### src/rtl/score_pkg.sv
// Shared types and constants for the score_counter block.
// Holds field widths, FSM state encodings, the per-cycle event bundle
// and the saturating score adder used by the top level.
package score_pkg;

  localparam int SCORE_W = 10;
  localparam int LIVES_W = 2;
  // Sum width: one extra bit so score + increment never wraps before the clamp.
  localparam int SUM_W   = SCORE_W + 1;

  // FSM encodings; the unused code 2'd3 is steered back to S_IDLE.
  localparam logic [1:0] S_IDLE = 2'd0;
  localparam logic [1:0] S_PLAY = 2'd1;
  localparam logic [1:0] S_OVER = 2'd2;

  // Rising-edge events seen in the current cycle.
  typedef struct packed {
    logic start;
    logic hit;
    logic bonus;
    logic miss;
  } evt_t;

  // Add an increment to the score and clamp at the ceiling.
  function automatic logic [SCORE_W-1:0] sat_add(
    input logic [SCORE_W-1:0] cur,
    input logic [SUM_W-1:0]   inc,
    input logic [SUM_W-1:0]   ceil
  );
    logic [SUM_W-1:0] sum;
    sum = {1'b0, cur} + inc;
    if (sum > ceil) begin
      sat_add = ceil[SCORE_W-1:0];
    end else begin
      sat_add = sum[SCORE_W-1:0];
    end
  endfunction

endpackage

### src/rtl/score_counter_edge_detect.sv
// Rising-edge detector for one level input in the pclk domain.
// rise_o is combinational so an edge arriving in cycle n is acted on
// at the pclk edge that closes cycle n; a level held high fires once.
module edge_detect (
  input  logic pclk,
  input  logic rst_n,
  input  logic in_i,
  output logic rise_o
);

  logic in_q;

  // One-cycle delayed copy of the input.
  always_ff @(posedge pclk or negedge rst_n) begin
    if (!rst_n) begin
      in_q <= 1'b0;
    end else begin
      in_q <= in_i;
    end
  end

  assign rise_o = in_i & ~in_q;

endmodule

### src/rtl/score_counter.sv
// Game score keeper: converts hit/bonus/miss pulses into a saturating
// score and a life count, and sequences IDLE -> PLAY -> OVER -> PLAY.
// Optional feature macro: HIGH_SCORE_EN builds a best-score register
// updated at game end; without it high_score is tied to zero.
module score_counter
  import score_pkg::*;
#(
  parameter int SCORE_MAX  = 999,
  parameter int HIT_PTS    = 1,
  parameter int BONUS_PTS  = 10,
  parameter int LIVES_INIT = 3
) (
  input  logic        pclk,
  input  logic        rst_n,
  input  logic        start,
  input  logic        hit,
  input  logic        bonus,
  input  logic        miss,
  output logic [9:0]  score,
  output logic [1:0]  lives,
  output logic        playing,
  output logic        game_over,
  output logic        score_upd,
  output logic [9:0]  high_score
);

  localparam logic [SUM_W-1:0]   CEIL_C      = SUM_W'(SCORE_MAX);
  localparam logic [SUM_W-1:0]   HIT_C       = SUM_W'(HIT_PTS);
  localparam logic [SUM_W-1:0]   BONUS_C     = SUM_W'(BONUS_PTS);
  localparam logic [LIVES_W-1:0] LIVES_INIT_C = LIVES_W'(LIVES_INIT);

  evt_t ev_s;

  logic [1:0]         state_q, state_d;
  logic [SCORE_W-1:0] score_q, score_d;
  logic [LIVES_W-1:0] lives_q, lives_d;
  logic               playing_q, playing_d;
  logic               over_q, over_d;
  logic               upd_q, upd_d;
  logic [SUM_W-1:0]   inc_s;

  edge_detect u_ed_start (.pclk(pclk), .rst_n(rst_n), .in_i(start), .rise_o(ev_s.start));
  edge_detect u_ed_hit   (.pclk(pclk), .rst_n(rst_n), .in_i(hit),   .rise_o(ev_s.hit));
  edge_detect u_ed_bonus (.pclk(pclk), .rst_n(rst_n), .in_i(bonus), .rise_o(ev_s.bonus));
  edge_detect u_ed_miss  (.pclk(pclk), .rst_n(rst_n), .in_i(miss),  .rise_o(ev_s.miss));

  // Points earned this cycle; hit and bonus together both count.
  always_comb begin
    inc_s = {SUM_W{1'b0}};
    if (ev_s.hit) begin
      inc_s = inc_s + HIT_C;
    end else begin
      inc_s = inc_s;
    end
    if (ev_s.bonus) begin
      inc_s = inc_s + BONUS_C;
    end else begin
      inc_s = inc_s;
    end
  end

  // Game FSM with score and lives next-state logic.
  always_comb begin
    state_d = state_q;
    score_d = score_q;
    lives_d = lives_q;
    case (state_q)
      S_IDLE, S_OVER: begin
        // Gameplay events are ignored; score stays on display until a new game.
        if (ev_s.start) begin
          state_d = S_PLAY;
          score_d = {SCORE_W{1'b0}};
          lives_d = LIVES_INIT_C;
        end else begin
          state_d = state_q;
        end
      end
      S_PLAY: begin
        // Points land even in the cycle of the final miss; start is ignored.
        score_d = sat_add(score_q, inc_s, CEIL_C);
        if (ev_s.miss) begin
          if (lives_q <= 2'd1) begin
            lives_d = 2'd0;
            state_d = S_OVER;
          end else begin
            lives_d = lives_q - 2'd1;
          end
        end else begin
          lives_d = lives_q;
        end
      end
      default: begin
        state_d = S_IDLE;
      end
    endcase
  end

  // Status flags are derived from the next state so they line up with it.
  always_comb begin
    playing_d = (state_d == S_PLAY);
    over_d    = (state_d == S_OVER);
    upd_d     = (score_d != score_q);
  end

  // Main state and output registers.
  always_ff @(posedge pclk or negedge rst_n) begin
    if (!rst_n) begin
      state_q   <= S_IDLE;
      score_q   <= {SCORE_W{1'b0}};
      lives_q   <= {LIVES_W{1'b0}};
      playing_q <= 1'b0;
      over_q    <= 1'b0;
      upd_q     <= 1'b0;
    end else begin
      state_q   <= state_d;
      score_q   <= score_d;
      lives_q   <= lives_d;
      playing_q <= playing_d;
      over_q    <= over_d;
      upd_q     <= upd_d;
    end
  end

  assign score     = score_q;
  assign lives     = lives_q;
  assign playing   = playing_q;
  assign game_over = over_q;
  assign score_upd = upd_q;

`ifdef HIGH_SCORE_EN
  logic [SCORE_W-1:0] high_q, high_d;

  // Capture the final score (including same-cycle points) when a game ends.
  always_comb begin
    high_d = high_q;
    if ((state_q == S_PLAY) && (state_d == S_OVER) && (score_d > high_q)) begin
      high_d = score_d;
    end else begin
      high_d = high_q;
    end
  end

  // Best-score register; survives restarts, cleared only by reset.
  always_ff @(posedge pclk or negedge rst_n) begin
    if (!rst_n) begin
      high_q <= {SCORE_W{1'b0}};
    end else begin
      high_q <= high_d;
    end
  end

  assign high_score = high_q;
`else
  assign high_score = 10'd0;
`endif

endmodule

### config.mk
export PLATFORM = asap7
export DESIGN_NAME = score_counter
export DESIGN_NICKNAME = d
export VERILOG_FILES = /design/src/rtl/score_pkg.sv /design/src/rtl/score_counter_edge_detect.sv /design/src/rtl/score_counter.sv
export SDC_FILE = /design/constraint.sdc
export NUM_CORES = 1
export LEC_CHECK = 0
export ABC_AREA = 1
export BUFFER_PORTS_ARGS = -buffer_cell BUFx2_ASAP7_75t_R
export CAP_MARGIN = 30
export CORE_UTILIZATION = 55
export CORNER = TC
export CTS_CLUSTER_SIZE = 24
export DETAILED_ROUTE_END_ITERATION = 10
export PLACE_DENSITY_LB_ADDON = 0.3
export SLEW_MARGIN = 20
export SYNTH_ARGS = -nofsm -noshare
export SYNTH_HDL_FRONTEND = slang
export SYNTH_SLANG_ARGS = --single-unit
### constraint.sdc
# times in ps, capacitances in fF
create_clock -name pclk -period 850 [get_ports pclk]
set_clock_uncertainty 20 [all_clocks]
set_input_delay 42.5 -clock pclk [delete_from_list [all_inputs] [get_ports pclk]]
set_output_delay 42.5 -clock pclk [all_outputs]
set_load 0.5 [all_outputs]
Word-level counts from Yosys, hierarchy flattened. Index checks and enable logic that the tools add are counted.

Bits in registers: 21. Input port bits: 6. Output and inout port bits: 25. Logic and storage cells: 47.

$add $sub $neg: 3. $lt $le $gt $ge: 2. Equality and inequality tests: 7. Multiplexer cells: 13. Bitwise operators: 8. Reductions and logical operators: 4.

Operator list (count): $mux 10 (2); $pmux 10 s2 (1); $mux 2 (6); $add 10x11->11 (1); $add 11x4->11 const B (1); $gt 11x10->1 const B (1); $mux 11 (1); $ne 10x10->1 (1); $pmux 2 s2 (2); $and 1x1->1 (4); $eq 2x1->1 const B (2); $eq 2x2->1 const B (2); $ne 2x1->1 const B (2); $not 1->1 (4); $reduce_and 3->1 (1); $le 2x1->1 const B (1); $logic_not 2->1 (1); $reduce_bool 2->1 (1); $reduce_or 2->1 (1); $sub 2x1->2 const B (1); $mux 1 (1).

Depth between registers and ports, before layout. Gate-level depths: netlist of the first run.

Word-level depth: 10. Mapped depth: 17.

Modules after synthesis. Synthesis of the first run repeated with hierarchy kept, for this count alone.

Cells, all modules: 188. Area, all modules: 23.459 µm².

Modules (own cells, without submodules): score_counter (instances 1, cells an instance 176, area an instance 21.185 µm², seq. area each 5.686 µm²); edge_detect (instances 4, cells an instance 3, area an instance 0.569 µm², seq. area each 0.379 µm²).

Least setup slack after synthesis of the first run. No wires, ideal clock.

Path kind: reg-to-reg. From: register u_ed_bonus.in_q. To: register upd_q, in the netlist score_upd. Setup time: 22.2 ps. Data arrival time: 429.7 ps. Setup slack: 378.1 ps. Cell stages (with the launch flop): 18. Cells stage by stage: DFFASRHQNx1 NAND2x2 INVx1 FAx1 NOR2x2 AOI21x1 NOR2x2 NAND2x2 NOR2x2 INVx5 OAI21x1 NAND2x1 AOI21x1 NOR2x1 AOI21x1 NAND2x1 NOR2x2 NAND2x2.

Word-level cells in the longest chain between the ends: 8.

RTL lines: from (decl) (RTL line score_counter_edge_detect.sv:11) `logic in_q;`; from (signal assigned) (RTL line score_counter_edge_detect.sv:18) `in_q <= in_i;`; $not 1->1 * (RTL line score_counter_edge_detect.sv:22) `assign rise_o = in_i & ~in_q;`; $and 1x1->1 * (RTL line score_counter_edge_detect.sv:22); $mux 11 * (RTL line score_counter.sv:55) `if (ev_s.bonus) begin`; $add 10x11->11 * (RTL line score_pkg.sv:31) `sum = {1'b0, cur} + inc;`; $gt 11x10->1 (RTL line score_pkg.sv:32) `if (sum > ceil) begin`; $mux 10 * (RTL line score_pkg.sv:32); $pmux 10 s2 * (RTL line score_counter.sv:67) `case (state_q)`; $ne 10x10->1 * (RTL line score_counter.sv:102) `upd_d = (score_d != score_q);`; net upd_d (RTL line score_counter.sv:39) `logic upd_q, upd_d;`; to (signal assigned) (RTL line score_counter.sv:120) `upd_q <= upd_d;`; to (decl) (RTL line score_counter.sv:39).

The timed path passes the listed nets; every way through them passes the cells marked *. A chain may end at the register's enable or synchronous reset.

Final worst setup path of the first run. Same ends and word-level chain as after synthesis.

==> results of run 1 <==
[placed cells by master (no fill, tap or decap)]
| cell | synthesis | final |
|---|---|---|
| BUFx2 | 11 | 33 |
| INVx1 | 22 | 22 |
| OAI21x1 | 19 | 19 |
| DFFASRHQNx1 | 19 | 19 |
| TIEHIx1 | 1 | 19 |
| NAND2x1 | 18 | 18 |
| NOR2x1 | 13 | 13 |
| AOI21x1 | 13 | 13 |
| TIELOx1 | 1 | 10 |
| AO21x1 | 7 | 7 |
| NAND3x1 | 7 | 7 |
| INVx2 | 5 | 5 |
| NOR2x2 | 5 | 5 |
| XOR2x2 | 5 | 5 |
| AND2x2 | 4 | 4 |
| NAND2x2 | 4 | 4 |
| OR3x1 | 3 | 3 |
| AND3x1 | 2 | 2 |
| NOR3x1 | 2 | 2 |
| INVx5 | 1 | 1 |
| OA21x2 | 1 | 1 |
| OAI22x1 | 1 | 1 |
| AOI22x1 | 1 | 1 |
| XOR2x1 | 1 | 1 |
| AO32x1 | 1 | 1 |
| FAx1 | 1 | 1 |
| BUFx10 | 0 | 1 |
[layer usage]
| metal | vias up | GRT usage |
|---|---|---|
| M7 | - | 0 |
| M6 | 0 | 0 |
| M5 | 0 | 0.0269 |
| M4 | 29 | 0.0226 |
| M3 | 76 | 0.172 |
| M2 | 862 | 0.157 |
| M1 | 590 | - |
[cell type report]
class | instances | area [µm²] | area share
multi-input cells | 108 | 12.3 | 0.471
repair buffers | 30 | 2.19 | 0.0839
clock buffers | 4 | 0.423 | 0.0162
well taps | 46 | 1.34 | 0.0515
flip-flops and latches | 19 | 7.20 | 0.276
tie cells | 29 | 1.27 | 0.0487
inverters | 28 | 1.36 | 0.0520
[worst register-to-register path, stage delays in order, from the launching register on]
cell         delay (ps)
DFFASRHQNx1          84
NAND2x2              28
INVx1                19
FAx1                 43
NOR2x2               28
AOI21x1              27
NOR2x2               22
NAND2x2              29
NOR2x2               25
INVx5                15
OAI21x1              31
NAND2x1              26
AOI21x1              17
NOR2x1               20
AOI21x1              13
NAND2x1              22
NOR2x2               15
NAND2x2              10
[cell families after synthesis]
family	after synthesis
other	2
adder cells (fa/ha/maj)	1
AND/OR/NAND/NOR	58
XOR/XNOR	6
flip-flops	19
AO/OA/AOI/OAI	43
buffers and inverters	41
[where the power goes]
| part | switching, mW | internal [mW] |
|---|---|---|
| clock | 0.00907 | 0.00858 |
| combinational | 0.0529 | 0.0325 |
| sequential | 0.0103 | 0.0317 |
[stage by stage]
step	cells	hold slack (ps)	instance area [µm²]	setup slack [ps]	power, mW
2_1_floorplan	197	1.34	23.1	378	0.114
3_3_place_gp	250	29.0	24.9	362	0.126
3_5_place_dp	250	29.2	24.9	346	0.128
4_1_cts	264	4.20	26.1	342	0.146
5_1_grt	264	3.37	26.1	320	0.151
6_report	264	4.40	26.1	338	0.145
[registers in the layout (all words and copies together) (netlist names)]
signal / count
game_over: 1
lives: 2
playing: 1
score: 10
score_upd: 1
u_ed_bonus.in_q: 1
u_ed_hit.in_q: 1
u_ed_miss.in_q: 1
u_ed_start.in_q: 1
[how the worst max path moves through the flow]
stage / startpoint / endpoint / slack [ps] / depth (start not counted)
2_1_floorplan: u_ed_bonus.in_q / score_upd / 378 / 17
3_3_place_gp: u_ed_bonus.in_q / score_upd / 362 / 17
3_5_place_dp: u_ed_bonus.in_q / score_upd / 346 / 17
4_1_cts: u_ed_bonus.in_q / score_upd / 342 / 17
5_1_grt: u_ed_bonus.in_q / score_upd / 320 / 17
6_report: u_ed_bonus.in_q / score_upd / 338 / 17
[repair_timing]
| item | in CTS | in global routing |
|---|---|---|
| gates resized for setup | 0 | 0 |
| hold buffers | 10 | 0 |
| endpoints found under the hold margin | 24 | 0 |
==> flow_metrics.env, run 1 <==
export IMPL_status="finished clean"
export IMPL_die_h_um=8.32
export IMPL_ios=31
export IMPL_yosys_area_share_simple=0.285
export IMPL_rsz0062_at_grt="false"
export IMPL_ys_ff_latch=19
export IMPL_num_vias=1557
export IMPL_place_hpwl_um=333
export IMPL_worstSetupStartpointType="flip-flop"
export IMPL_grt_use_total=0.0781
export IMPL_ant_nets=0
export IMPL_grt_pass1_wl_um=680
export IMPL_die_w_um=8.32
export IMPL_grt_overflow=0
export IMPL_path_cells="NAND2x2 > INVx1 > FAx1 > NOR2x2 > AOI21x1 > NOR2x2 > NAND2x2 > NOR2x2 > INVx5 > OAI21x1 > NAND2x1 > AOI21x1 > NOR2x1 > AOI21x1 > NAND2x1 > NOR2x2 > NAND2x2"
export IMPL_syn_to_final_growth_pct=18.8
export IMPL_start_util=0.564
export IMPL_netlist_instances=170
export IMPL_drt_pre_antenna_iters=2
export IMPL_synthFlopType="DFFASRHQNx1"
export IMPL_cts_buffers=3
export IMPL_portBuffers=20
export IMPL_routed_top_layer="M5"
export IMPL_p_leak_nw=18.4
export IMPL_drv_cap=0
export IMPL_slew_limit_headroom=0.718
export IMPL_synth_compound_area_frac=0.221
export IMPL_synth_commonest_cells="INVx1 (22), DFFASRHQNx1 (19), OAI21x1 (19)"
export IMPL_wl_per_cell_um=1.55
export IMPL_criticalPathCategory="flip-flop to flip-flop"
export IMPL_path_common_cell="NOR2x2"
export IMPL_path_buf_inv=2
export IMPL_finalHoldViolCount=0
export IMPL_post_route_min_period_ps=512
export IMPL_hp_class="primary input to flip-flop"
export IMPL_post_route_util=0.670
export IMPL_cts_tree="built"
export IMPL_ir_drop_uv=2100
export IMPL_arrival_ps=523
export IMPL_syn_area_um2=21.9
export IMPL_r2r_setup_slack_ps=338
export IMPL_insertion_delay_ps=48
export IMPL_required_ps=861
export IMPL_synth_comb_area_leader="simple AND/OR/NAND/NOR gates"
export IMPL_vias_per_cell=5.90
export IMPL_wl_m3_um=219
export IMPL_synth_xor_area_frac=0.0445
export IMPL_dieArea_um2=69.2
export IMPL_grt_pass1_vias=1531
export IMPL_crit_family="simple AND/OR/NAND/NOR gates"
export IMPL_async_flop_share=1.00
export IMPL_synthAdderAreaFrac=0.00930
export IMPL_endpoint_kind="flip-flop"
export IMPL_fmax_ghz=1.95
export IMPL_cts_clk_slew_worst_paths_ps=38
export IMPL_globalplace_congestion=0.504
export IMPL_rows=23
export IMPL_route_detailed_drc=0
export IMPL_reg2reg_to="score_upd"
export IMPL_drive_gt1_frac=0.271
export IMPL_wl_m4_um=28
export IMPL_synth_distinct_cells=28
export IMPL_min_delay_start="start"
export IMPL_synth_top_area_cell="DFFASRHQNx1"
export IMPL_postCtsSetupRepairBufs=0
export IMPL_cp_slowest_cell="DFFASRHQNx1"
export IMPL_yosysSeqAreaShare=0.328
export IMPL_synth_top_area_frac=0.328
export IMPL_drt_iter0_markers=33
export IMPL_r2r_cells=17
export IMPL_antenna_cells=0
export IMPL_wl_m2_um=138
export IMPL_slew_viol_final=0
export IMPL_synth_area_leaders="DFFASRHQNx1 (33%), OAI21x1 (10%), NAND2x1 (7.2%), AOI21x1 (6.9%), NOR2x1 (5.2%)"
export IMPL_syn_avg_cell_area_um2=0.129
export IMPL_min_path_cells=3
export IMPL_worstMarginPinSlew_ps=90.2
export IMPL_yosysMostFrequentCell="INVx1"
export IMPL_core_area_um2=38.9
export IMPL_tns_ps=0
export IMPL_hold_end="u_ed_start.in_q"
export IMPL_clock_path_buffers=2
export IMPL_routed_wl_um=409
export IMPL_h_tree_depth=1
export IMPL_finalSetupViolations=0
export IMPL_cts_root_buf="BUFx2"
export IMPL_timing_final_crit_share=0.603
export IMPL_ys_warn_count=1
export IMPL_p_per_area_mw_per_mm2=5570
export IMPL_finalNetCount=226
export IMPL_fillers=233
export IMPL_timing_critical_path_slowest_cell_delay_ps=84
export IMPL_crit_fanout=6
export IMPL_cts_sinks=19
export IMPL_worstReg2RegStart="u_ed_bonus.in_q"
export IMPL_grt_max_degree=20
Power figures use the tool's default switching activity.
==> inputs of run 2 (changes only) <==
==> constraint.sdc (replaced) <==
# times in ps, capacitances in fF
create_clock -name pclk -period 490 [get_ports pclk]
set_clock_uncertainty 20 [all_clocks]
set_input_delay 24.5 -clock pclk [delete_from_list [all_inputs] [get_ports pclk]]
set_output_delay 24.5 -clock pclk [all_outputs]
set_load 0.5 [all_outputs]
==> flow_metrics.env, run 2 (synthesis gave the netlist of run 1 again) <==
export IMPL_path_cells="NAND2x2 > INVx1 > FAx1 > NOR2x2 > INVx1 > OAI21x1 > NAND2x1 > NOR2x1 > AOI21x1 > OAI21x1 > NAND2x1 > AOI21x1 > NOR2x1 > AOI21x1 > NAND2x1 > NOR2x2 > NAND2x2"
export IMPL_cts_buffers=3
export IMPL_crit_start="u_ed_bonus.in_q"
export IMPL_rows=23
export IMPL_tns_ps=0
export IMPL_wl_per_cell_um=1.59
export IMPL_worstSetupStartpointType="flip-flop"
export IMPL_ant_nets=0
export IMPL_vias_per_cell=5.87
export IMPL_die_h_um=8.32
export IMPL_insertion_delay_ps=48
export IMPL_p_leak_nw=22.1
export IMPL_finalHoldViolCount=0
export IMPL_stdcell_count=286
export IMPL_criticalPathCategory="flip-flop to flip-flop"
export IMPL_timing_critical_path_slowest_cell_delay_ps=75
export IMPL_drt_iter0_markers=16
export IMPL_clock_path_buffers=2
export IMPL_slew_viol_final=0
export IMPL_place_hpwl_um=336
export IMPL_grt_pass1_wl_um=706
export IMPL_finalSetupViolations=0
export IMPL_worstMarginPinSlew_ps=94.2
export IMPL_drive_gt1_frac=0.338
export IMPL_portBuffers=20
export IMPL_slew_limit_headroom=0.705
export IMPL_required_ps=501
export IMPL_grt_use_total=0.0805
export IMPL_grt_overflow=0
export IMPL_min_path_cells=4
export IMPL_arrival_ps=491
export IMPL_cts_sinks=19
export IMPL_drt_pre_antenna_iters=3
export IMPL_ir_drop_uv=3370
export IMPL_largest_reg_flops=10
export IMPL_layout_commonest_cell="BUFx2"
export IMPL_globalplace_congestion=0.524
export IMPL_route_detailed_drc=0
export IMPL_fin_area_um2=28.0
export IMPL_final_cell_mix="BUFx2 (38), INVx1 (22), OAI21x1 (19), DFFASRHQNx1 (19), TIEHIx1 (19)"
export IMPL_timing_final_crit_share=0.978
export IMPL_post_route_min_period_ps=479
export IMPL_dpl_cell_area_um2=25.1
export IMPL_ios=31
export IMPL_worst_hold_slack_ps=3.54
export IMPL_grt_pass1_vias=1574
export IMPL_r2r_cells=17
export IMPL_cts_clk_slew_worst_paths_ps=36
export IMPL_syn_to_final_growth_pct=27.8
export IMPL_fillers=204
export IMPL_h_tree_depth=1
export IMPL_endpoint_kind="flip-flop"
export IMPL_core_area_um2=38.9
export IMPL_die_w_um=8.32
export IMPL_routed_wl_um=456
export IMPL_grt_max_degree=20
export IMPL_dieArea_um2=69.2
export IMPL_cp_slowest_cell="DFFASRHQNx1"
export IMPL_finalNetCount=248
export IMPL_worstReg2RegStart="u_ed_bonus.in_q"
export IMPL_crit_fanout=5
export IMPL_antenna_cells=0
export IMPL_drv_cap=0
export IMPL_num_vias=1679
export IMPL_p_per_area_mw_per_mm2=9240
export IMPL_hp_class="primary input to flip-flop"
export IMPL_cts_tree="built"
export IMPL_start_util=0.564
export IMPL_cts_root_buf="BUFx2"
export IMPL_status="finished clean"
export IMPL_min_delay_start="hit"
export IMPL_fmax_ghz=2.09
export IMPL_placedCellCount=252
-- run 2: cell types whose count changed in the layout (fill, tap and decap cells not counted), sizes merged --
cell,delta
BUF,+22
-- run 2: where the power goes --
part           leakage (nW)  switching, mW  internal (mW)
combinational          18.5         0.0960         0.0615
clock                 0.512         0.0153         0.0149
sequential             3.13         0.0165         0.0550
-- run 2: metrics by stage --
step	utilization	setup slack, ps	total power, mW
detailed placement	0.645	-1.31	0.223
global placement	0.645	13.3	0.221
CTS	0.686	1.37	0.255
floorplan	-	18.1	0.198
global route	0.721	-7.62	0.269
finish	0.721	10.7	0.259
-- run 2: worst paths after layout --
path	to	slack (ps)
max	score_upd	11
min	u_ed_hit.in_q	4
max reg2reg	score_upd	11
min reg2reg	game_over	51
max in group asynchronous	score[7]	416
min in group asynchronous	u_ed_hit.in_q	7
-- run 2: critical path, delay by kind of cell (launching register included) --
kind,cells,cell delay (ps)
simple gates,9,184
compound gates,5,97
flops,1,75
fa+ha+maj,1,43
buf+inv,2,40
-- run 2: what timing repair did --
action	in CTS	in global routing
hold endpoints to repair	25	0
setup buffers	1	14
cloned	0	0
pin swaps	1	8
endpoints found under the setup margin	1	1
gates resized for setup	0	0
hold buffers	15	0
-- run 2: area by class of cell --
cell class | instances | area, µm² | area share
multi-input combinational | 108 | 12.3 | 0.438
sequential | 19 | 7.20 | 0.257
timing repair buffer | 52 | 4.16 | 0.148
inverter | 28 | 1.36 | 0.0484
tap | 46 | 1.34 | 0.0478
tie | 29 | 1.27 | 0.0452
clock buffer | 4 | 0.423 | 0.0151
-- run 2: per-layer routing --
| layer | GRT usage | vias up | wire, µm |
|---|---|---|---|
| M7 | 0 | - | 0 |
| M6 | 0 | 0 | 0 |
| M2 | 0.167 | 912 | 147 |
| M4 | 0.0201 | 28 | 36 |
| M1 | - | 635 | - |
| M3 | 0.176 | 104 | 248 |
| M5 | 0.0263 | 0 | 23 |
